Note: the PDK is modified. The flow below ran on ASAP7 with modified .lib files, in which the cells' delays, pin capacitances and power were randomly rescaled. The results are therefore not those of the original ASAP7. The other PDK files (.lef, .gds, wire RC) are unchanged.

<file path="src/rtl/obi_dma_reg_pkg.sv">
// obi_dma_reg_pkg
//   Shared definitions for the obi_dma copy engine: register offsets,
//   CTRL/STATUS bit positions, the copy FSM state encoding and the
//   register-interface / OBI bus structs used on the ports.
package obi_dma_reg_pkg;

  localparam logic [3:0] SRC_OFFSET  = 4'h0;
  localparam logic [3:0] DST_OFFSET  = 4'h4;
  localparam logic [3:0] LEN_OFFSET  = 4'h8;
  localparam logic [3:0] CTRL_OFFSET = 4'hC;

  // CTRL (write) bits
  localparam int unsigned CTRL_START_BIT = 0;
  localparam int unsigned CTRL_CLEAR_BIT = 1;
  // STATUS (read) bits
  localparam int unsigned STATUS_BUSY_BIT = 0;
  localparam int unsigned STATUS_DONE_BIT = 1;

  typedef enum logic [2:0] {
    ST_IDLE    = 3'd0,
    ST_RD_REQ  = 3'd1,
    ST_RD_WAIT = 3'd2,
    ST_WR_REQ  = 3'd3,
    ST_WR_WAIT = 3'd4
  } dma_state_e;

  typedef struct packed {
    logic        valid;
    logic        write;
    logic [3:0]  wstrb;
    logic [31:0] addr;
    logic [31:0] wdata;
  } reg_req_t;

  typedef struct packed {
    logic        ready;
    logic [31:0] rdata;
    logic        error;
  } reg_rsp_t;

  typedef struct packed {
    logic        req;
    logic        we;
    logic [3:0]  be;
    logic [31:0] addr;
    logic [31:0] wdata;
  } obi_req_t;

  typedef struct packed {
    logic        gnt;
    logic        rvalid;
    logic [31:0] rdata;
  } obi_resp_t;

endpackage

</file>
<file path="src/rtl/obi_dma_regs.sv">
// obi_dma_regs
//   Register-interface responder for the copy engine. Holds the programmed
//   SRC/DST/LEN values and the DONE flag, and turns CTRL writes into a
//   one-cycle start pulse.
// Ports:
//   clk_i, rst_i   clock, asynchronous active-high reset
//   reg_req_i      configuration access (valid, write, wstrb, addr, wdata)
//   reg_rsp_o      always ready; combinational rdata, error on addr[1:0]!=0
//   busy_i         copy FSM is not idle (blocks SRC/DST/LEN writes and START)
//   set_done_i     copy finished (or zero-length START) this cycle
//   start_o        accepted START pulse
//   src_o, dst_o   programmed addresses (word aligned)
//   len_o          programmed word count
//   done_o         DONE flag
//
// Handshake: the responder is always ready, so every cycle with valid=1 is a
// complete transfer; reads return data in that same cycle, writes land at
// the following clock edge.
module obi_dma_regs
  import obi_dma_reg_pkg::*;
#(
  parameter int unsigned LEN_WIDTH = 16
) (
  input  logic                 clk_i,
  input  logic                 rst_i,
  input  reg_req_t             reg_req_i,
  output reg_rsp_t             reg_rsp_o,
  input  logic                 busy_i,
  input  logic                 set_done_i,
  output logic                 start_o,
  output logic [31:0]          src_o,
  output logic [31:0]          dst_o,
  output logic [LEN_WIDTH-1:0] len_o,
  output logic                 done_o
);

  logic [31:0]          src_q, src_d;
  logic [31:0]          dst_q, dst_d;
  logic [LEN_WIDTH-1:0] len_q, len_d;
  logic                 done_q, done_d;

  logic       addr_err;
  logic       wr_en;
  logic       start;
  logic       clear;
  logic [3:0] offset;
  logic [31:0] len_ext;

  // Byte strobes and the upper address bits play no part in decoding.
  logic unused_req_bits;
  assign unused_req_bits = ^{reg_req_i.wstrb, reg_req_i.addr[31:4]};

  // addr[31:4] aliases onto the four registers; only misalignment is an error.
  assign offset   = {reg_req_i.addr[3:2], 2'b00};
  assign addr_err = (reg_req_i.addr[1:0] != 2'b00);
  assign wr_en    = reg_req_i.valid & reg_req_i.write & ~addr_err;

  always_comb begin
    len_ext                  = '0;
    len_ext[LEN_WIDTH-1:0]   = len_q;
  end

  always_comb begin
    src_d  = src_q;
    dst_d  = dst_q;
    len_d  = len_q;
    done_d = done_q;
    start  = 1'b0;
    clear  = 1'b0;
    if (wr_en) begin
      case (offset)
        SRC_OFFSET:  if (!busy_i) src_d = {reg_req_i.wdata[31:2], 2'b00};
        DST_OFFSET:  if (!busy_i) dst_d = {reg_req_i.wdata[31:2], 2'b00};
        LEN_OFFSET:  if (!busy_i) len_d = reg_req_i.wdata[LEN_WIDTH-1:0];
        CTRL_OFFSET: begin
          start = reg_req_i.wdata[CTRL_START_BIT] & ~busy_i;
          clear = reg_req_i.wdata[CTRL_CLEAR_BIT];
        end
        default: ;
      endcase
    end
    if (start || clear) done_d = 1'b0;
    // A zero-length START reports completion in the same edge it is accepted.
    if (set_done_i) done_d = 1'b1;
  end

  always_ff @(posedge clk_i or posedge rst_i) begin
    if (rst_i) begin
      src_q  <= '0;
      dst_q  <= '0;
      len_q  <= '0;
      done_q <= 1'b0;
    end else begin
      src_q  <= src_d;
      dst_q  <= dst_d;
      len_q  <= len_d;
      done_q <= done_d;
    end
  end

  always_comb begin
    reg_rsp_o.ready = 1'b1;
    reg_rsp_o.error = 1'b0;
    reg_rsp_o.rdata = '0;
    if (reg_req_i.valid) begin
      if (addr_err) begin
        reg_rsp_o.error = 1'b1;
      end else if (!reg_req_i.write) begin
        case (offset)
          SRC_OFFSET:  reg_rsp_o.rdata = src_q;
          DST_OFFSET:  reg_rsp_o.rdata = dst_q;
          LEN_OFFSET:  reg_rsp_o.rdata = len_ext;
          CTRL_OFFSET: begin
            reg_rsp_o.rdata[STATUS_BUSY_BIT] = busy_i;
            reg_rsp_o.rdata[STATUS_DONE_BIT] = done_q;
          end
          default: ;
        endcase
      end
    end
  end

  assign start_o = start;
  assign src_o   = src_q;
  assign dst_o   = dst_q;
  assign len_o   = len_q;
  assign done_o  = done_q;

endmodule

</file>
<file path="src/rtl/obi_dma.sv">
// obi_dma
//   Word-granular memory-to-memory copy engine. Programmed through a
//   register-interface responder (obi_dma_regs); moves LEN words from SRC to
//   DST as an OBI initiator, one read then one write per word, with at most
//   one transaction outstanding.
// Ports:
//   clk_i, rst_i      clock, asynchronous active-high reset
//   reg_req_i/_rsp_o  configuration port
//   obi_req_o         OBI request (req, we, be, addr, wdata)
//   obi_resp_i        OBI response (gnt, rvalid, rdata)
//   dma_done_intr_o   level interrupt, high while DONE is set
//   state_o           current copy FSM state (debug)
//
// OBI handshake: a request is presented with req=1 and its fields held
// unchanged until the cycle gnt=1; req drops the cycle after. The response
// is the next rvalid=1 cycle. gnt/rvalid seen in any other state are ignored.
module obi_dma
  import obi_dma_reg_pkg::*;
#(
  parameter int unsigned LEN_WIDTH = 16
) (
  input  logic       clk_i,
  input  logic       rst_i,
  input  reg_req_t   reg_req_i,
  output reg_rsp_t   reg_rsp_o,
  output obi_req_t   obi_req_o,
  input  obi_resp_t  obi_resp_i,
  output logic       dma_done_intr_o,
  output dma_state_e state_o
);

  dma_state_e           state_q, state_d;
  logic [31:0]          src_q, src_d;
  logic [31:0]          dst_q, dst_d;
  logic [LEN_WIDTH-1:0] cnt_q, cnt_d;
  logic [31:0]          data_q, data_d;

  logic                 busy;
  logic                 set_done;
  logic                 start;
  logic [31:0]          reg_src;
  logic [31:0]          reg_dst;
  logic [LEN_WIDTH-1:0] reg_len;
  logic                 done;

  assign busy = (state_q != ST_IDLE);

  obi_dma_regs #(
    .LEN_WIDTH (LEN_WIDTH)
  ) u_regs (
    .clk_i      (clk_i),
    .rst_i      (rst_i),
    .reg_req_i  (reg_req_i),
    .reg_rsp_o  (reg_rsp_o),
    .busy_i     (busy),
    .set_done_i (set_done),
    .start_o    (start),
    .src_o      (reg_src),
    .dst_o      (reg_dst),
    .len_o      (reg_len),
    .done_o     (done)
  );

  always_comb begin
    state_d   = state_q;
    src_d     = src_q;
    dst_d     = dst_q;
    cnt_d     = cnt_q;
    data_d    = data_q;
    set_done  = 1'b0;
    obi_req_o = '0;
    case (state_q)
      ST_IDLE: begin
        if (start) begin
          src_d = reg_src;
          dst_d = reg_dst;
          cnt_d = reg_len;
          if (reg_len == '0) set_done = 1'b1;
          else               state_d  = ST_RD_REQ;
        end
      end
      ST_RD_REQ: begin
        obi_req_o.req  = 1'b1;
        obi_req_o.be   = 4'hF;
        obi_req_o.addr = src_q;
        if (obi_resp_i.gnt) state_d = ST_RD_WAIT;
      end
      ST_RD_WAIT: begin
        if (obi_resp_i.rvalid) begin
          data_d  = obi_resp_i.rdata;
          state_d = ST_WR_REQ;
        end
      end
      ST_WR_REQ: begin
        obi_req_o.req   = 1'b1;
        obi_req_o.we    = 1'b1;
        obi_req_o.be    = 4'hF;
        obi_req_o.addr  = dst_q;
        obi_req_o.wdata = data_q;
        if (obi_resp_i.gnt) state_d = ST_WR_WAIT;
      end
      ST_WR_WAIT: begin
        if (obi_resp_i.rvalid) begin
          // Addresses wrap naturally at 2^32.
          src_d = src_q + 32'd4;
          dst_d = dst_q + 32'd4;
          cnt_d = cnt_q - LEN_WIDTH'(1);
          if (cnt_q == LEN_WIDTH'(1)) begin
            set_done = 1'b1;
            state_d  = ST_IDLE;
          end else begin
            state_d  = ST_RD_REQ;
          end
        end
      end
      default: state_d = ST_IDLE;
    endcase
  end

  always_ff @(posedge clk_i or posedge rst_i) begin
    if (rst_i) begin
      state_q <= ST_IDLE;
      src_q   <= '0;
      dst_q   <= '0;
      cnt_q   <= '0;
      data_q  <= '0;
    end else begin
      state_q <= state_d;
      src_q   <= src_d;
      dst_q   <= dst_d;
      cnt_q   <= cnt_d;
      data_q  <= data_d;
    end
  end

  assign dma_done_intr_o = done;
  assign state_o         = state_q;

endmodule

</file>
<file path="config.mk">
export PLATFORM = asap7
export DESIGN_NAME = obi_dma
export DESIGN_NICKNAME = d
export VERILOG_FILES = /design/src/rtl/obi_dma_reg_pkg.sv /design/src/rtl/obi_dma_regs.sv /design/src/rtl/obi_dma.sv
export SDC_FILE = /design/constraint.sdc
export NUM_CORES = 1
export LEC_CHECK = 0
export BC_NLDM_LIB_FILES = /design/modified/asap7sc7p5t_AO_RVT_FF_nldm_211120.lib /design/modified/asap7sc7p5t_INVBUF_RVT_FF_nldm_220122.lib /design/modified/asap7sc7p5t_OA_RVT_FF_nldm_211120.lib /design/modified/asap7sc7p5t_SIMPLE_RVT_FF_nldm_211120.lib /design/modified/asap7sc7p5t_SEQ_RVT_FF_nldm_220123.lib
export BUFFER_PORTS_ARGS = -buffer_cell BUFx2_ASAP7_75t_R
export CAP_MARGIN = 20
export CORE_MARGIN = 1.2
export CORE_UTILIZATION = 40
export CORNER = BC
export DETAILED_ROUTE_END_ITERATION = 10
export SYNTH_ARGS = -nofsm -noshare
export SYNTH_HDL_FRONTEND = slang
export SYNTH_HIERARCHICAL = 1
export SYNTH_MINIMUM_KEEP_SIZE = 0
export SYNTH_SLANG_ARGS = --single-unit
</file>
<file path="constraint.sdc">
# times in ps, capacitances in fF
create_clock -name clk_i -period 1260 [get_ports clk_i]
set_clock_uncertainty 10 [all_clocks]
set_input_delay 126 -clock clk_i [delete_from_list [all_inputs] [get_ports clk_i]]
set_output_delay 126 -clock clk_i [all_outputs]
set_load 2 [all_outputs]
</file>
<file path="asap7_excerpts/config.mk">
# Excerpt of asap7/config.mk
# The design's config.mk overrides what is set with ?=.
export DONT_USE_CELLS          = *x1p*_ASAP7* *xp*_ASAP7*
export DONT_USE_CELLS          += SDF* ICG*
export PLACE_DENSITY ?= 0.60
export MIN_ROUTING_LAYER       ?= M2
export MIN_CLK_ROUTING_LAYER   ?= M4
export MAX_ROUTING_LAYER       ?= M7
</file>
<file path="asap7_excerpts/tech.lef">
# Excerpt of asap7/lef/asap7_tech_1x_201209.lef
LAYER M2
  TYPE ROUTING ;
  DIRECTION HORIZONTAL ;
  WIDTH 0.018 ;
  PITCH 0.045 0.036 ;
END M2
LAYER M3
  TYPE ROUTING ;
  DIRECTION VERTICAL ;
  PITCH 0.036 ;
  WIDTH 0.018 ;
END M3
LAYER M4
  TYPE ROUTING ;
  DIRECTION HORIZONTAL ;
  PITCH 0.048 ;
  WIDTH 0.024 ;
END M4
LAYER M5
  TYPE ROUTING ;
  DIRECTION VERTICAL ;
  PITCH 0.048 ;
  WIDTH 0.024 ;
END M5
LAYER M6
  TYPE ROUTING ;
  DIRECTION HORIZONTAL ;
  PITCH 0.064 ;
  WIDTH 0.032 ;
END M6
LAYER M7
  TYPE ROUTING ;
  DIRECTION VERTICAL ;
  PITCH 0.064 ;
  WIDTH 0.032 ;
  TYPE ROUTING ;
  DIRECTION VERTICAL ;
END M7
# Excerpt of asap7/lef/asap7sc7p5t_28_R_1x_220121a.lef
SITE asap7sc7p5t
  CLASS CORE ;
  SIZE 0.054 BY 0.270 ;
END asap7sc7p5t
</file>
<file path="asap7_excerpts/setRC.tcl">
# Excerpt of asap7/setRC.tcl
# Resistance in kohm and capacitance in fF, per um of wire. Final timing uses extracted values instead.
set_layer_rc -layer M2 -resistance 4.62311E-02 -capacitance 1.84542E-01
set_layer_rc -layer M3 -resistance 3.63251E-02 -capacitance 1.53955E-01
set_layer_rc -layer M4 -resistance 2.03083E-02 -capacitance 1.89434E-01
set_layer_rc -layer M5 -resistance 1.93005E-02 -capacitance 1.71593E-01
set_layer_rc -layer M6 -resistance 1.18619E-02 -capacitance 1.76146E-01
set_layer_rc -layer M7 -resistance 1.25311E-02 -capacitance 1.47030E-01
set_wire_rc -signal -resistance 3.23151E-02 -capacitance 1.73323E-01
set_wire_rc -clock -resistance 5.13971E-02 -capacitance 1.44549E-01
</file>
<file path="asap7_excerpts/modified/cells.lib">
/* modified .lib (not the original values) */
/* An excerpt, not the whole library; the values are the modified ones that the flow read. It holds,
   for a selection of cell families, the type with the most total area after synthesis of the first
   run. It also covers part of the worst setup path after layout of the first run. Some of that
   path's arcs have their delay table, with only the index points near the path's slews and loads.
   Of an arc's conditions, only those that set its delay on the path are kept. The other tables are
   samples, cut to their first index points. All files have the units and conditions of the first.
   Everything else is left out. */
/* /design/modified/asap7sc7p5t_AO_RVT_FF_nldm_211120.lib (modified) */
library (asap7sc7p5t_AO_RVT_FF_nldm_211120) {
  delay_model : table_lookup;
  capacitive_load_unit (1,ff);
  leakage_power_unit : "1pW";
  time_unit : "1ps";
  voltage_unit : "1V";
  nom_voltage : 0.77;
  lu_table_template (delay_template_7x7_x1) {
    variable_1 : input_net_transition;
    variable_2 : total_output_net_capacitance;
  }
  cell (AO21x1_ASAP7_75t_R) {
    area : 0.08748;
    leakage_power () {
      value : 109.9;
    }
    pin (Y) {
      direction : output;
      function : "(A1 * A2) + (B)";
      max_capacitance : 46.08;
      timing () {
        related_pin : "A1";
        timing_sense : positive_unate;
        timing_type : combinational;
        cell_rise (delay_template_7x7_x1) {
          index_1 ("5, 10");
          index_2 ("0.72, 1.44, 2.88");
          values ( \
            "15.628, 18.511, 23.675", \
            "16.7408, 19.6285, 24.7856" \
          );
        }
      }
    }
    pin (A1) {
      direction : input;
      capacitance : 0.446406;
    }
    pin (A2) {
      direction : input;
      capacitance : 0.456605;
    }
    pin (B) {
      direction : input;
      capacitance : 0.456813;
    }
  }
}
/* /design/modified/asap7sc7p5t_INVBUF_RVT_FF_nldm_220122.lib (modified) */
library (asap7sc7p5t_INVBUF_RVT_FF_nldm_211120) {
  lu_table_template (delay_template_7x7_x1) {
    variable_1 : input_net_transition;
    variable_2 : total_output_net_capacitance;
  }
  cell (BUFx2_ASAP7_75t_R) {
    area : 0.0729;
    leakage_power () {
      value : 127.859;
    }
    pin (Y) {
      direction : output;
      function : "A";
      max_capacitance : 92.16;
    }
    pin (A) {
      direction : input;
      capacitance : 0.623205;
    }
  }
  cell (BUFx3_ASAP7_75t_R) {
    area : 0.08748;
    pin (Y) {
      direction : output;
      function : "A";
      max_capacitance : 92.16;
      timing () {
        related_pin : "A";
        timing_sense : positive_unate;
        timing_type : combinational;
        cell_rise (delay_template_7x7_x1) {
          index_1 ("10, 20");
          index_2 ("46.08, 92.16");
          values ( \
            "49.8901, 87.7472", \
            "52.4065, 90.259" \
          );
        }
      }
    }
    pin (A) {
      direction : input;
      capacitance : 0.748994;
    }
  }
  cell (INVx1_ASAP7_75t_R) {
    area : 0.04374;
    leakage_power () {
      value : 58.383;
    }
    pin (Y) {
      direction : output;
      function : "!A";
      max_capacitance : 46.08;
      timing () {
        related_pin : "A";
        timing_sense : negative_unate;
        timing_type : combinational;
        cell_fall (delay_template_7x7_x1) {
          index_1 ("20, 40, 80, 160, 320");
          index_2 ("0.72, 1.44, 2.88, 5.76, 11.52, 23.04");
          values ( \
            "10.418, 14.2243, 20.1025, 29.7489, 48.2096, 85.4501", \
            "13.0914, 18.2234, 26.172, 38.1499, 57.2697, 94.4605", \
            "16.2485, 23.135, 33.6294, 49.8777, 74.249, 112.163", \
            "19.6613, 28.8469, 42.9281, 64.1812, 97.2138, 146.511", \
            "22.3527, 34.6566, 53.549, 82.5765, 126.774, 191.968" \
          );
        }
      }
    }
    pin (A) {
      direction : input;
      capacitance : 0.540136;
    }
  }
}
/* /design/modified/asap7sc7p5t_OA_RVT_FF_nldm_211120.lib (modified) */
library (asap7sc7p5t_OA_RVT_FF_nldm_211120) {
  lu_table_template (delay_template_7x7_x1) {
    variable_1 : input_net_transition;
    variable_2 : total_output_net_capacitance;
  }
  power_lut_template (power_template_7x7_x1) {
    variable_1 : input_transition_time;
    variable_2 : total_output_net_capacitance;
  }
  cell (OA211x2_ASAP7_75t_R) {
    area : 0.11664;
    pin (Y) {
      direction : output;
      function : "(A1 * B * C) + (A2 * B * C)";
      max_capacitance : 92.16;
      timing () {
        related_pin : "B";
        timing_sense : positive_unate;
        timing_type : combinational;
        when : "(A1 * A2 * C)";
        cell_fall (delay_template_7x7_x1) {
          index_1 ("10, 20");
          index_2 ("1.44, 2.88");
          values ( \
            "30.413, 33.6337", \
            "33.9161, 37.1413" \
          );
        }
      }
    }
    pin (A1) {
      direction : input;
      capacitance : 0.606106;
    }
    pin (A2) {
      direction : input;
      capacitance : 0.638869;
    }
    pin (B) {
      direction : input;
      capacitance : 0.489459;
    }
    pin (C) {
      direction : input;
      capacitance : 0.500932;
    }
  }
  cell (OA21x2_ASAP7_75t_R) {
    area : 0.10206;
    leakage_power () {
      value : 179.957;
    }
    pin (Y) {
      direction : output;
      function : "(A1 * B) + (A2 * B)";
      max_capacitance : 92.16;
      internal_power () {
        related_pin : "B";
        when : "(!A1 * A2)";
        rise_power (power_template_7x7_x1) {
          index_1 ("5, 10");
          index_2 ("1.44, 2.88");
          values ( \
            "0.35376, 0.370131", \
            "0.344147, 0.359432" \
          );
        }
      }
    }
    pin (A1) {
      direction : input;
      capacitance : 0.69256;
    }
    pin (A2) {
      direction : input;
      capacitance : 0.726309;
    }
    pin (B) {
      direction : input;
      capacitance : 0.71268;
    }
  }
}
/* /design/modified/asap7sc7p5t_SIMPLE_RVT_FF_nldm_211120.lib (modified) */
library (asap7sc7p5t_SIMPLE_RVT_FF_nldm_250407) {
  lu_table_template (delay_template_7x7) {
    variable_1 : input_net_transition;
    variable_2 : total_output_net_capacitance;
  }
  power_lut_template (power_template_7x7) {
    variable_1 : input_transition_time;
    variable_2 : total_output_net_capacitance;
  }
  cell (AND2x2_ASAP7_75t_R) {
    area : 0.08748;
    pin (Y) {
      direction : output;
      function : "(A * B)";
      max_capacitance : 92.16;
      timing () {
        related_pin : "A";
        timing_sense : positive_unate;
        timing_type : combinational;
        cell_fall (delay_template_7x7) {
          index_1 ("40, 80, 160, 320");
          index_2 ("5.76, 11.52, 23.04");
          values ( \
            "45.7947, 56.0853, 75.8686", \
            "57.1949, 67.6387, 87.5194", \
            "73.7941, 84.4978, 104.305", \
            "98.5602, 109.9, 129.987" \
          );
        }
      }
    }
    pin (A) {
      direction : input;
      capacitance : 0.599459;
    }
    pin (B) {
      direction : input;
      capacitance : 0.611632;
    }
  }
  cell (AND3x1_ASAP7_75t_R) {
    area : 0.08748;
    cell_leakage_power : 66.4168;
    leakage_power () {
      value : 66.4168;
    }
    pin (Y) {
      direction : output;
      function : "(A * B * C)";
      max_capacitance : 46.08;
    }
    pin (A) {
      direction : input;
      capacitance : 0.692521;
    }
    pin (B) {
      direction : input;
      capacitance : 0.649194;
    }
    pin (C) {
      direction : input;
      capacitance : 0.684142;
    }
  }
  cell (NAND2x1_ASAP7_75t_R) {
    area : 0.08748;
    cell_leakage_power : 113.916;
    leakage_power () {
      value : 113.916;
    }
    pin (Y) {
      direction : output;
      function : "(!A) + (!B)";
      max_capacitance : 46.08;
      timing () {
        related_pin : "A";
        timing_sense : negative_unate;
        timing_type : combinational;
        cell_rise (delay_template_7x7) {
          index_1 ("5, 10, 20");
          index_2 ("0.72, 1.44, 2.88");
          values ( \
            "7.67739, 9.65963, 13.5128", \
            "9.30004, 11.2941, 15.1735", \
            "12.1714, 14.544, 18.5764" \
          );
        }
      }
      internal_power () {
        related_pin : "B";
        rise_power (power_template_7x7) {
          index_1 ("5, 10");
          index_2 ("0.72, 1.44");
          values ( \
            "0.404028, 0.441733", \
            "0.368497, 0.40121" \
          );
        }
      }
    }
    pin (A) {
      direction : input;
      capacitance : 1.07898;
    }
    pin (B) {
      direction : input;
      capacitance : 1.08055;
    }
  }
  cell (NOR2x1_ASAP7_75t_R) {
    area : 0.08748;
    cell_leakage_power : 76.6077;
    leakage_power () {
      value : 76.6077;
    }
    pin (Y) {
      direction : output;
      function : "(!A * !B)";
      max_capacitance : 46.08;
      timing () {
        related_pin : "A";
        timing_sense : negative_unate;
        timing_type : combinational;
        cell_rise (delay_template_7x7) {
          index_1 ("20, 40, 80");
          index_2 ("2.88, 5.76");
          values ( \
            "20.5887, 30.0914", \
            "25.0292, 35.8483", \
            "31.1454, 44.3159" \
          );
        }
      }
    }
    pin (A) {
      direction : input;
      capacitance : 0.871552;
    }
    pin (B) {
      direction : input;
      capacitance : 0.883352;
    }
  }
  cell (OR3x1_ASAP7_75t_R) {
    area : 0.08748;
    cell_leakage_power : 86.64;
    leakage_power () {
      value : 86.64;
    }
    pin (Y) {
      direction : output;
      function : "(A) + (B) + (C)";
      max_capacitance : 46.08;
      timing () {
        related_pin : "C";
        timing_sense : positive_unate;
        timing_type : combinational;
        cell_fall (delay_template_7x7) {
          index_1 ("80, 160");
          index_2 ("0.72, 1.44, 2.88");
          values ( \
            "37.8181, 41.416, 47.3272", \
            "46.5753, 50.4354, 56.6364" \
          );
        }
      }
    }
    pin (A) {
      direction : input;
      capacitance : 0.594862;
    }
    pin (B) {
      direction : input;
      capacitance : 0.558;
    }
    pin (C) {
      direction : input;
      capacitance : 0.588104;
    }
  }
  cell (TIEHIx1_ASAP7_75t_R) {
    area : 0.04374;
    cell_leakage_power : 0.951331;
    leakage_power () {
      value : 0.951331;
    }
    pin (H) {
      direction : output;
      function : "1";
    }
  }
  cell (XNOR2x2_ASAP7_75t_R) {
    area : 0.16038;
    cell_leakage_power : 140.472;
    leakage_power () {
      value : 140.472;
    }
    pin (Y) {
      direction : output;
      function : "(A * B) + (!A * !B)";
      max_capacitance : 92.16;
      timing () {
        related_pin : "A";
        timing_sense : non_unate;
        timing_type : combinational;
        cell_rise (delay_template_7x7) {
          index_1 ("5, 10");
          index_2 ("1.44, 2.88, 5.76");
          values ( \
            "23.2235, 25.763, 30.3223", \
            "24.5176, 27.0631, 31.6178" \
          );
        }
      }
    }
    pin (A) {
      direction : input;
      capacitance : 1.158;
    }
    pin (B) {
      direction : input;
      capacitance : 1.08534;
    }
  }
}
/* /design/modified/asap7sc7p5t_SEQ_RVT_FF_nldm_220123.lib (modified) */
library (asap7sc7p5t_SEQ_RVT_FF_nldm_220123) {
  lu_table_template (delay_template_7x7) {
    variable_1 : input_net_transition;
    variable_2 : total_output_net_capacitance;
  }
  power_lut_template (passive_power_template_7x1) {
    variable_1 : input_transition_time;
  }
  cell (DFFASRHQNx1_ASAP7_75t_R) {
    area : 0.37908;
    leakage_power () {
      value : 286.006;
    }
    pin (QN) {
      direction : output;
      function : "IQN";
      max_capacitance : 46.08;
      timing () {
        related_pin : "CLK";
        timing_sense : non_unate;
        timing_type : rising_edge;
        cell_rise (delay_template_7x7) {
          index_1 ("10, 20");
          index_2 ("0.72, 1.44");
          values ( \
            "51.9197, 56.7013", \
            "55.5752, 60.3574" \
          );
        }
      }
    }
    pin (CLK) {
      direction : input;
      capacitance : 0.518247;
      internal_power () {
        when : "(!D * !RESETN * !SETN * !QN)";
        rise_power (passive_power_template_7x1) {
          index_1 ("5, 10, 20");
          values ( \
            "0.411435, 0.405482, 0.399716" \
          );
        }
      }
    }
    pin (D) {
      direction : input;
      capacitance : 0.642132;
    }
    pin (RESETN) {
      direction : input;
      capacitance : 0.826996;
    }
    pin (SETN) {
      direction : input;
      capacitance : 1.19939;
    }
    ff (IQN,IQNN) {
      clear : "!SETN";
      clocked_on : "CLK";
      next_state : "!D";
      preset : "!RESETN";
    }
  }
}
</file>
# results with the modified .lib
* The excerpt's cells in the synthesized netlist of the first run
** Cells by type
- DFFASRHQNx1 :: number 192, total area 72.783 µm²
- OA21x2 :: number 164, total area 16.738 µm²
- NAND2x1 :: number 121, total area 10.585 µm²
- OR3x1 :: number 108, total area 9.448 µm²
- BUFx2 :: number 102, total area 7.436 µm²
- OA211x2 :: number 60, total area 6.998 µm²
- INVx1 :: number 147, total area 6.430 µm²
- AO21x1 :: number 70, total area 6.124 µm²
- NOR2x1 :: number 54, total area 4.724 µm²
- AND3x1 :: number 38, total area 3.324 µm²
- AND2x2 :: number 30, total area 2.624 µm²
- BUFx3 :: number 7, total area 0.612 µm²
- XNOR2x2 :: number 1, total area 0.160 µm²
- TIEHIx1 :: number 2, total area 0.087 µm²
- types not in the excerpt (19) :: number 214, total area 27.163 µm²
- total :: number 1310, total area 175.237 µm²

* Slew, load and delay along the final worst setup path of the first run
With extracted wires. A load is pins plus wire; the timer also models wire resistance, so a delay can differ from the table's value at that load.
** Start of the path
- Kind :: register to register
- Launch clock arrival :: 62.8 ps
** Arc by arc
- DFFASRHQNx1 :: timing arc CLK -> QN, edge in and out rise -> rise, input wire delay 0.0 ps, slew at the input 12.9 ps, output load 0.77 fF, arc delay 53.3 ps
- BUFx3 :: timing arc A -> Y, edge in and out rise -> rise, input wire delay 0.0 ps, slew at the input 18.1 ps, output load 59.47 fF, arc delay 46.1 ps
- INVx1 :: timing arc A -> Y, edge in and out rise -> fall, input wire delay 11.1 ps, slew at the input 131.9 ps, output load 18.13 fF, arc delay 111.2 ps
- OR2x2 :: timing arc A -> Y, edge in and out fall -> fall, input wire delay 4.2 ps, slew at the input 172.0 ps, output load 5.57 fF, arc delay 56.3 ps
- OR4x1 :: timing arc C -> Y, edge in and out fall -> fall, input wire delay 2.2 ps, slew at the input 29.8 ps, output load 0.78 fF, arc delay 38.4 ps
- BUFx3 :: timing arc A -> Y, edge in and out fall -> fall, input wire delay 0.1 ps, slew at the input 13.5 ps, output load 38.99 fF, arc delay 37.4 ps
- NOR2x1 :: timing arc A -> Y, edge in and out fall -> rise, input wire delay 7.2 ps, slew at the input 73.0 ps, output load 3.78 fF, arc delay 33.6 ps
- INVx1 :: timing arc A -> Y, edge in and out rise -> fall, input wire delay 1.2 ps, slew at the input 45.8 ps, output load 0.63 fF, arc delay 12.8 ps
- OR3x1 :: timing arc B -> Y, edge in and out fall -> fall, input wire delay 0.0 ps, slew at the input 16.5 ps, output load 16.20 fF, arc delay 76.8 ps
- AND2x2 :: timing arc A -> Y, edge in and out fall -> fall, input wire delay 4.7 ps, slew at the input 119.7 ps, output load 19.39 fF, arc delay 88.0 ps
- BUFx3 :: timing arc A -> Y, edge in and out fall -> fall, input wire delay 0.7 ps, slew at the input 82.0 ps, output load 47.26 fF, arc delay 50.6 ps
- OR3x1 :: timing arc C -> Y, edge in and out fall -> fall, input wire delay 26.2 ps, slew at the input 115.0 ps, output load 0.53 fF, arc delay 40.7 ps
- OA211x2 :: timing arc B -> Y, edge in and out fall -> fall, input wire delay 0.0 ps, slew at the input 12.5 ps, output load 0.72 fF, arc delay 29.6 ps
** At the end point
- Arrival time :: 795.3 ps
- Required time :: 1304.1 ps
- Setup slack :: 508.8 ps

# results with the modified .lib
==> flow_summary_export.csv, run 1 <==
group,metric,value,unit
run_status,status,"finished clean",
sta,period_needed,751,ps
synthesis,synth.avg_cell_area,0.134,sq um
run,cap_violations,0,
clock_network,htreeDepth,4,
synthesis,yosysWarnings,33,
floorplan,num_rows,76,
synthesis,synth_xor_area_frac,0.000915,
placement,dpl-instance-area,193,sq um
floorplan,coreArea,428,sq um
clock_network,path_clk_slew,13,ps
grt,grt_pass1_wl,6800,um
power,power.density,7600,nW/um^2
clock_network,ctsResizeCount,0,
placement,portBuffers,180,
synthesis,yosysSeqAreaShare,0.415,
floorplan,die_x,23.3,um
route,m3WireLength,2010,um
route,wl,4590,um
clock_network,ctsHoldBuffers,0,
synthesis,synth-adder-area-share,0,
route,drt-initial-drc-count,338,
route,wl_m4,627,um
synthesis,synth-seq-cells,192,
clock_network,clockBufferDepth,2,
power,irDropWorstVdd,1890,uV
placement,dp_hpwl,3150,um
worst_setup_path,path_class,"reg -> reg",
min_path,min_path_type,"reg -> reg",
synthesis,synth_cells,1310,
clock_network,clk_latency,66,ps
worst_setup_path,rr_startpoint,"state_o[1]$_DFFE_PP0P_",
worst_setup_path,crit_fanout,60,
sta,final_max_slew_viol_count,0,
sta,finalHoldViolCount,0,
sta,rsz0062_at_grt,"no",
floorplan,initial_core_util,0.410,
clock_network,cts_setup_buffers,0,
placement,gp_congestion,0.564,
final_layout,final_layout_size_suffix_gt1_frac,0.316,
route,route.detailed.drc,0,
synthesis,yosys.area_share.simple,0.218,
route,m2_length,1870,um
route,via_per_inst,7.75,
final_layout,final_cell_area,198,sq um
final_layout,final_cells,1767,
floorplan,pin_count,214,
worst_setup_path,r2r-end,"dst_q[2]$_DFFE_PP0P_",
floorplan,die_area,544,sq um
power,leakage,149,nW
synthesis,synth_compound_area_frac,0.276,
worst_setup_path,ff2ff_setup_slack,509,ps
synthesis,synth_cell_types,33,
sta,setup_viol,0,
worst_setup_path,arrival,795,ps
clock_network,clock_sinks,192,
worst_setup_path,critical_path_required,1304,ps
sta,finalCritPeriodShare,0.596,
synthesis,syn_area,175,sq um
min_path,min_from,"dst_q[25]$_DFFE_PP0P_",
synthesis,synth_comb_area_leader,"compound AO/OA/AOI/OAI gates",
final_layout,num_antenna_cells,0,
route,firstDrtPassIters,4,
grt,grt-ovfl-total,0,
worst_setup_path,start_kind,"flip-flop",
final_layout,area_growth,13.2,%
route,via_count,13700,
worst_setup_path,end_kind,"flip-flop",
clock_network,root_buffer,"BUFx4",
route,wire_per_inst,2.60,um
clock_network,cts_tree,"done",
placement,placed_cells_incl_taps,1734,
grt,grt_pass1_vias,11600,
sta,slew_headroom,0.209,
worst_setup_path,startpoint,"state_o[1]$_DFFE_PP0P_",
floorplan,die_y,23.3,um
final_layout,fill_cells,2272,
final_layout,nNetsFinal,1708,
grt,grt_use_total,0.101,
route,ant_nets,0,
worst_setup_path,reg2reg_depth,12,
worst_setup_path,endpoint,"dst_q[2]$_DFFE_PP0P_",
clock_network,numCtsBuffers,17,
grt,grt_max_degree,116,
sta,fin_tns_setup,0,ps
sta,fmax,1330,MHz
sta,tightest_slew,253,ps
[cells in the mapped netlist]
cell type / number / area [sq um]
NAND2x1: 121 / 10.6
OAI22x1: 28 / 4.08
OR5x1: 21 / 2.45
OA211x2: 60 / 7.00
BUFx6f: 3 / 0.437
XNOR2x2: 1 / 0.160
AO32x1: 3 / 0.350
AOI21x1: 10 / 1.17
NOR3x1: 1 / 0.160
TIEHIx1: 2 / 0.0875
NAND3x1: 1 / 0.160
BUFx2: 102 / 7.44
DFFASRHQNx1: 192 / 72.8
TIELOx1: 1 / 0.0437
OA21x2: 164 / 16.7
AO31x2: 1 / 0.233
AND2x2: 30 / 2.62
AOI22x1: 38 / 5.54
OA22x2: 8 / 1.17
AND4x1: 9 / 0.919
BUFx3: 7 / 0.612
OR4x1: 20 / 2.04
NOR2x1: 54 / 4.72
AND3x1: 38 / 3.32
AO22x1: 7 / 0.919
OR3x1: 108 / 9.45
AND5x1: 1 / 0.117
AO21x1: 70 / 6.12
OR2x2: 18 / 1.57
OAI21x1: 37 / 4.32
BUFx12f: 3 / 0.787
INVx1: 147 / 6.43
AOI211x1: 4 / 0.700
[how the worst min path moves through the flow]
stage / depth (start not counted) / to
global placement: 1 / dst_q[25]$_DFFE_PP0P_
floorplan: 1 / dst_q[25]$_DFFE_PP0P_
global route: 1 / dst_q[25]$_DFFE_PP0P_
CTS: 1 / dst_q[25]$_DFFE_PP0P_
detailed placement: 1 / dst_q[25]$_DFFE_PP0P_
finish: 1 / dst_q[25]$_DFFE_PP0P_
[worst max-delay path: stages, from the launching register on]
cell and delay, ps:
DFFASRHQNx1 53, BUFx3 46, INVx1 111, OR2x2 56, OR4x1 38, BUFx3 37, NOR2x1 34, INVx1 13
OR3x1 77, AND2x2 88, BUFx3 51, OR3x1 41, OA211x2 30
[through the flow]
step           utilization  hold slack [ps]  setup slack [ps]  total power, mW
2_1_floorplan            -             39.9               825             1.17
3_3_place_gp         0.452             41.6               544             1.29
3_5_place_dp         0.452             42.8               537             1.30
4_1_cts              0.463             43.0               533             1.51
5_1_grt              0.464             44.7               492             1.55
6_report             0.464             43.2               509             1.51
[metal layers]
metal / GRT usage / part of all wire / vias up
M7: 0 / 0 / -
M6: 0 / 0 / 0
M5: 0.0209 / 0.019 / 0
M4: 0.0396 / 0.14 / 91
M3: 0.176 / 0.44 / 980
M2: 0.263 / 0.41 / 7707
M1: - / - / 4917
[kinds of logic (layout without fill, tap and decap cells)]
logic type | after synthesis | after routing
xor gates and xnor gates | 1 | 1
buffers and inverters | 262 | 373
DFF | 192 | 192
other | 3 | 197
and+or+nand+nor | 422 | 422
AOI/OAI and AO/OA | 430 | 430
[area by class of cell]
type / count / area, sq um / area share
clock buffers: 17 / 3.37 / 0.0170
clock inverters: 15 / 1.37 / 0.00691
inverters: 147 / 6.47 / 0.0326
multi-input cells: 853 / 86.7 / 0.437
flip-flops and latches: 192 / 72.8 / 0.367
well taps: 152 / 4.43 / 0.0223
tie cells: 197 / 8.62 / 0.0434
repair buffers: 194 / 14.6 / 0.0738
[flip-flops by register name, summed over array words and instances (netlist names)]
| signal | count |
|---|---|
| data_q | 32 |
| u_regs/src_o | 30 |
| cnt_q | 16 |
| u_regs/len_o | 16 |
| dst_q | 32 |
| src_q | 32 |
| u_regs/dst_o | 30 |
| u_regs/done_o | 1 |
| state_o | 3 |
[power breakdown]
part / total (mW) / switching, mW / internal, mW
Sequential: 0.561 / 0.104 / 0.457
Clock: 0.215 / 0.0951 / 0.120
Combinational: 0.732 / 0.297 / 0.435
[layout by cell type, fill, tap and decap left out, drive strengths merged]
master and count:
AND2 30, AND3 38, AND4 9, AND5 1
AO21 70, AO22 7, AO31 1, AO32 3
AOI21 10, AOI211 4, AOI22 38, BUF 211
DFFASRHQN 192, INV 162, NAND2 121, NAND3 1
NOR2 54, NOR3 1, OA21 164, OA211 60
OA22 8, OAI21 37, OAI22 28, OR2 18
OR3 108, OR4 20, OR5 21, TIEHI 193
TIELO 4, XNOR2 1
Note: power is estimated with default switching activity, not from simulation.
==> run 2: changes to the inputs <==
Clock period 1260 ps to 680 ps, I/O delays scaled along.
# results with the modified .lib
==> run 2 against run 1 <==
Global-route usage is essentially flat. Core utilization increased by 0.57 points. Routed wire length rose by 1.1%. Power increased by 86%. Non-clock buffer count grew 28. Sequential cell count unchanged. Design area rose by 1.2%. Via count increased by 1.8%. Sequential power rose by 85%. Clock power is 86% higher. Count of clock-buffer cells in the layout stayed put. First-iteration DRC count shrank 14%. Critical path type unchanged. Largest cell class unchanged.
==> flow_summary_export.csv, run 2 (same netlist as run 1, synthesis figures left out) <==
group,metric,value,unit
sta,period_needed,549,ps
route,via_per_inst,7.77,
clock_network,htreeDepth,4,
sta,slew_headroom,0.181,
route,firstDrtPassIters,4,
clock_network,ctsHoldBuffers,2,
floorplan,coreArea,428,sq um
final_layout,nNetsFinal,1736,
route,route.detailed.drc,0,
final_layout,layout_common_cells,"BUFx2, TIEHIx1, DFFASRHQNx1",
sta,hold_slack,5.86,ps
sta,finalHoldViolCount,0,
clock_network,root_buffer,"BUFx4",
run_status,status,"finished clean",
grt,use_m2,0.264,
worst_setup_path,critical_path_required,725,ps
power,leakage,151,nW
clock_network,ctsResizeCount,0,
power,fin_total_pwr,2.80,mW
route,drt-initial-drc-count,291,
worst_setup_path,arrival,594,ps
power,power.density,13900,nW/um^2
route,wl_m4,595,um
route,via_count,13900,
floorplan,pin_count,214,
route,wl,4640,um
floorplan,die_x,23.3,um
placement,portBuffers,180,
worst_setup_path,path_class,"reg -> reg",
route,ant_nets,0,
final_layout,fill_cells,2218,
clock_network,cts_setup_buffers,0,
route,m2_length,1890,um
final_layout,num_antenna_cells,0,
floorplan,num_rows,76,
worst_setup_path,end_kind,"flip-flop",
grt,grt_use_total,0.101,
sta,rsz0062_at_grt,"no",
placement,dp_hpwl,3180,um
run,cap_violations,0,
clock_network,path_clk_slew,13,ps
grt,grt.busiest_layer,"M2",
clock_network,numCtsBuffers,17,
grt,grt_pass1_vias,11700,
grt,grt_max_degree,116,
final_layout,area_growth,14.6,%
final_layout,reg_top3,"data_q (32), dst_q (32), src_q (32)",
sta,setup_viol,0,
grt,grt-ovfl-total,0,
sta,finalCritPeriodShare,0.807,
final_layout,final_common_cell,"BUFx2",
sta,timing.final.ws_setup,131,ps
worst_setup_path,crit_fanout,38,
route,wire_per_inst,2.59,um
grt,grt_use_m3,0.180,
sta,tightest_slew,262,ps
sta,fin_tns_setup,0,ps
floorplan,die_y,23.3,um
final_layout,final_layout_size_suffix_gt1_frac,0.329,
clock_network,cts_tree,"done",
grt,gr-usage-m4,0.0370,
power,irDropWorstVdd,3730,uV
clock_network,clockBufferDepth,2,
route,m3WireLength,2070,um
placement,gp_congestion,0.566,
placement,preCtsSetupSlack,155,ps
grt,grt_pass1_wl,6840,um
floorplan,die_area,544,sq um
clock_network,clock_sinks,192,
min_path,min_path_type,"in -> reg",
sta,final_max_slew_viol_count,0,
clock_network,clk_latency,64,ps
floorplan,initial_core_util,0.410,
worst_setup_path,start_kind,"flip-flop",
sta,fmax,1820,MHz
## run 2: cell count changes in the layout (fill, tap and decap cells not counted), sizes merged
cell	change
BUF	+28
CKINVDC	+2
INV	-2
## run 2: per-layer routing
metal	vias up	part of all wire
M1	4973	-
M2	7920	0.41
M3	968	0.45
M4	83	0.13
M5	0	0.018
M6	0	0
M7	-	0
## run 2: critical path: stages (launching register included)
cell and delay [ps]:
DFFASRHQNx1 82, NAND2x1 12, OR2x2 32, OR4x1 43
NOR2x1 24, INVx1 12, OR3x1 79, AND2x2 110
BUFx6f 39, OR3x1 35, OA211x2 29
## run 2: stage by stage
stage / utilization / cell area, sq um / std cells
after floorplan: - / 184 / 1504
after global placement: 0.453 / 194 / 1739
after detailed placement: 0.453 / 194 / 1739
after CTS: 0.466 / 199 / 1773
after global routing: 0.469 / 201 / 1795
final: 0.469 / 201 / 1795
## run 2: cell type report
class	count	area, sq um	share of cell area
Sequential cell	192	72.8	0.362
Clock inverter	15	1.81	0.00900
Inverter	147	6.47	0.0322
Timing Repair Buffer	222	16.6	0.0828
Tap cell	152	4.43	0.0221
Tie cell	197	8.62	0.0429
Multi-Input combinational cell	853	86.7	0.432
Clock buffer	17	3.37	0.0168
## run 2: path summary, 6_finish.rpt
| check | to | cells past startpoint | slack (ps) | startpoint |
|---|---|---|---|---|
| worst max-delay path | src_q[2]$_DFFE_PP0P_ | 10 | 131 | state_o[0]$_DFFE_PP0P_ |
| worst min-delay path | u_regs/src_o[24]$_DFFE_PP0P_ | 2 | 6 | reg_req_i[24] |
| worst max register to register | src_q[2]$_DFFE_PP0P_ | 10 | 131 | state_o[0]$_DFFE_PP0P_ |
| worst min register to register | dst_q[31]$_DFFE_PP0P_ | 1 | 44 | dst_q[31]$_DFFE_PP0P_ |
| max in group asynchronous | u_regs/src_o[5]$_DFFE_PP0P_ | 4 | 527 | rst_i |
| min in group asynchronous | dst_q[21]$_DFFE_PP0P_ | 4 | 12 | rst_i |
## run 2: power breakdown
| group | internal, mW | switching (mW) | total [mW] |
|---|---|---|---|
| registers | 0.848 | 0.188 | 1.04 |
| clock network | 0.223 | 0.178 | 0.400 |
| logic | 0.808 | 0.557 | 1.36 |
==> run 3: changes to the inputs <==
Settings changed: ABC_AREA set to 1.
Clock period 680 ps to 471 ps, I/O delays scaled along.
# results with the modified .lib
==> run 3 against run 2 <==
Hold slack got worse by 3.4 ps. First-iteration DRC count decreased by 31%. Register-to-register slack got worse by 69 ps. Core utilization increased by 1.5 points. Sequential share of layout area decreased by 6.5 points. Design area increased by 22%. Clock power increased by 110%. Non-clock buffer count increased by 123. Count of clock-buffer cells in the layout unchanged. Critical path depth decreased by 4. Critical path type is now reg -> out. Critical endpoint is now obi_req_o[47]. Largest power group unchanged.
==> flow_summary_export.csv, run 3 <==
group,metric,value,unit
run_status,status,"finished clean",
sta,rsz0062_at_grt,"no",
placement,gp_congestion,0.585,
worst_setup_path,cpMaxStageDelayCell,"DFFASRHQNx1",
power,power_switching,1.49,mW
sta,tightest_slew,232,ps
synthesis,synth-adder-area-share,0,
floorplan,die_area,624,sq um
power,power_frac_comb,0.460,
sta,fmax,2370,MHz
worst_setup_path,arrival,364,ps
floorplan,initial_core_util,0.404,
floorplan,die_y,25.0,um
synthesis,yosysSeqAreaShare,0.357,
route,wire_per_inst,2.28,um
final_layout,final_common_cell,"BUFx2",
synthesis,synth_cells,1542,
worst_setup_path,crit_path_frequent_cell,"INVx2",
synthesis,synth.avg_cell_area,0.132,sq um
route,m3WireLength,2380,um
synthesis,synth_largest_area_cell,"DFFASRHQNx1",
synthesis,synth_compound_area_frac,0.251,
synthesis,synth-seq-cells,192,
final_layout,area_growth,19.8,%
worst_setup_path,critical_path_required,414,ps
power,fin_total_pwr,4.06,mW
power,power.density,16600,nW/um^2
clock_network,htreeDepth,4,
grt,grt-ovfl-total,0,
final_layout,final_core_util,0.484,
floorplan,die_x,25.0,um
grt,grt_pass1_wl,7670,um
worst_setup_path,start_kind,"flip-flop",
route,route.detailed.drc,0,
final_layout,reg_top3,"data_q (32), dst_q (32), src_q (32)",
route,drt-initial-drc-count,201,
synthesis,synth_top_area_share,0.357,
worst_setup_path,crit_fanout,20,
floorplan,pin_count,214,
sta,period_needed,421,ps
final_layout,final_layout_size_suffix_gt1_frac,0.237,
synthesis,synth_area_leaders,"DFFASRHQNx1, NAND2x1, OAI21x1, NOR2x1, NAND3x1",
clock_network,ctsHoldBuffers,133,
final_layout,layout_common_cells,"BUFx2, NAND2x1, OAI21x1",
synthesis,synthArstFlopShare,1.00,
synthesis,yosys.area_share.simple,0.312,
route,firstDrtPassIters,4,
worst_setup_path,crit_path_max_incr_delay,71,ps
worst_setup_path,path_class,"reg -> out",
worst_setup_path,end_kind,"output port",
clock_network,numCtsBuffers,17,
sta,fin_tns_setup,0,ps
synthesis,synthFlopType,"DFFASRHQNx1",
synthesis,yosysWarnings,33,
sta,final_max_slew_viol_count,0,
floorplan,coreArea,505,sq um
grt,grt_max_degree,78,
power,clkPwrFrac,0.205,
clock_network,clk_latency,61,ps
synthesis,synth_cell_types,34,
sta,setup_viol,0,
final_layout,nNetsFinal,2109,
power,switching_share,0.367,
min_path,min_path_type,"in -> async",
final_layout,fill_cells,2671,
clock_network,clock_sinks,192,
synthesis,synthTopCellsByCount,"NAND2x1, OAI21x1, DFFASRHQNx1",
synthesis,synth_comb_area_leader,"simple AND/OR/NAND/NOR gates",
route,wl,4970,um
clock_network,path_clk_slew,11,ps
sta,finalHoldViolCount,0,
route,wl_m4,406,um
route,via_count,15100,
synthesis,synth_most_common_cell,"NAND2x1",
clock_network,root_buffer,"BUFx8",
route,dr.max_layer_used,"M5",
power,irDropWorstVdd,4890,uV
run,cap_violations,0,
sta,finalCritPeriodShare,0.894,
power,cell_internal_pwr,2.57,mW
clock_network,ctsResizeCount,0,
synthesis,synth_xor_area_frac,0.000786,
synthesis,syn_area,204,sq um
clock_network,clockBufferDepth,2,
clock_network,cts_tree,"done",
grt,grt_pass1_vias,13700,
sta,slew_headroom,0.274,
power,leakage,186,nW
floorplan,num_rows,83,
grt,grt_use_total,0.0982,
worst_setup_path,worstPathCellList,"INVx2, NOR2x1, AND2x2, INVx2, OAI22x1, BUFx2",
route,ant_nets,0,
clock_network,cts_setup_buffers,0,
route,via_per_inst,6.92,
route,m2_length,2060,um
sta,hold_slack,2.48,ps
placement,dp_hpwl,3710,um
power,power_frac_seq,0.335,
placement,portBuffers,180,
final_layout,num_antenna_cells,0,
run 3: changes by cell type after synthesis, sizes merged, moves of 34 or more:
cell	delta
NAND2	+192
OAI21	+159
NOR2	+141
OA21	-117
OR3	-107
NAND3	+93
AOI21	+62
OA211	-60
AND3	-37
AO21	-35
INV	+34
run 3: worst max-delay path: cells and delay by family (launching register included):
family	cells	cell delay, ps
buf+inv	3	109
compound gates	1	28
simple gates	2	87
flops	1	71
run 3: routing by layer:
| metal | up-vias | track usage |
|---|---|---|
| M1 | 5702 | - |
| M3 | 760 | 0.190 |
| M2 | 8512 | 0.240 |
| M7 | - | 0 |
| M5 | 0 | 0.0226 |
| M4 | 126 | 0.0274 |
| M6 | 0 | 0 |
run 3: kinds of logic (layout without fill, tap and decap cells):
family | count (synthesis) | in the layout
flip-flops | 192 | 192
XOR/XNOR | 1 | 1
AO/OA/AOI/OAI | 434 | 434
AND/OR/NAND/NOR | 634 | 634
buffers and inverters | 278 | 558
other | 3 | 197
run 3: area by class of cell:
cell class / instances / area (sq um) / share of cell area
well taps: 166 / 4.84 / 0.0198
inverters: 181 / 8.22 / 0.0337
clock inverters: 15 / 3.02 / 0.0124
flip-flops and latches: 192 / 72.8 / 0.298
clock buffers: 17 / 5.31 / 0.0217
repair buffers: 345 / 26.6 / 0.109
multi-input cells: 1069 / 115 / 0.471
tie cells: 197 / 8.62 / 0.0353
run 3: worst paths after layout:
| path | startpoint | end | slack, ps | depth (start not counted) |
|---|---|---|---|---|
| setup / recovery | state_o[2]$_DFFE_PP0P_ | obi_req_o[47] | 50 | 6 |
| hold / removal | rst_i | u_regs/dst_o[27]$_DFFE_PP0P_ | 2 | 5 |
| setup reg to reg | state_o[2]$_DFFE_PP0P_ | dst_q[20]$_DFFE_PP0P_ | 62 | 12 |
| hold reg to reg | cnt_q[6]$_DFFE_PP0P_ | cnt_q[6]$_DFFE_PP0P_ | 43 | 1 |
| max in group asynchronous | rst_i | data_q[8]$_DFFE_PP0P_ | 326 | 4 |
| min in group clk_i | reg_req_i[9] | u_regs/dst_o[9]$_DFFE_PP0P_ | 5 | 4 |
run 3: metrics by stage:
| stage | cells | area, sq um | setup slack [ps] |
|---|---|---|---|
| 3_5_place_dp | 2017 | 226 | 77.9 |
| 2_1_floorplan | 1736 | 212 | 106 |
| 6_report | 2182 | 244 | 49.8 |
| 5_1_grt | 2182 | 244 | 27.8 |
| 4_1_cts | 2182 | 244 | 41.5 |
| 3_3_place_gp | 2017 | 226 | 78.1 |
run 3: power groups by stage:
stage | combinational [mW] | clock, mW | sequential [mW]
floorplan | 1.54 | 0 | 1.36
global placement | 1.82 | 0 | 1.37
detailed placement | 1.83 | 0 | 1.38
CTS | 1.86 | 0.845 | 1.36
global route | 1.95 | 0.862 | 1.38
finish | 1.87 | 0.833 | 1.36
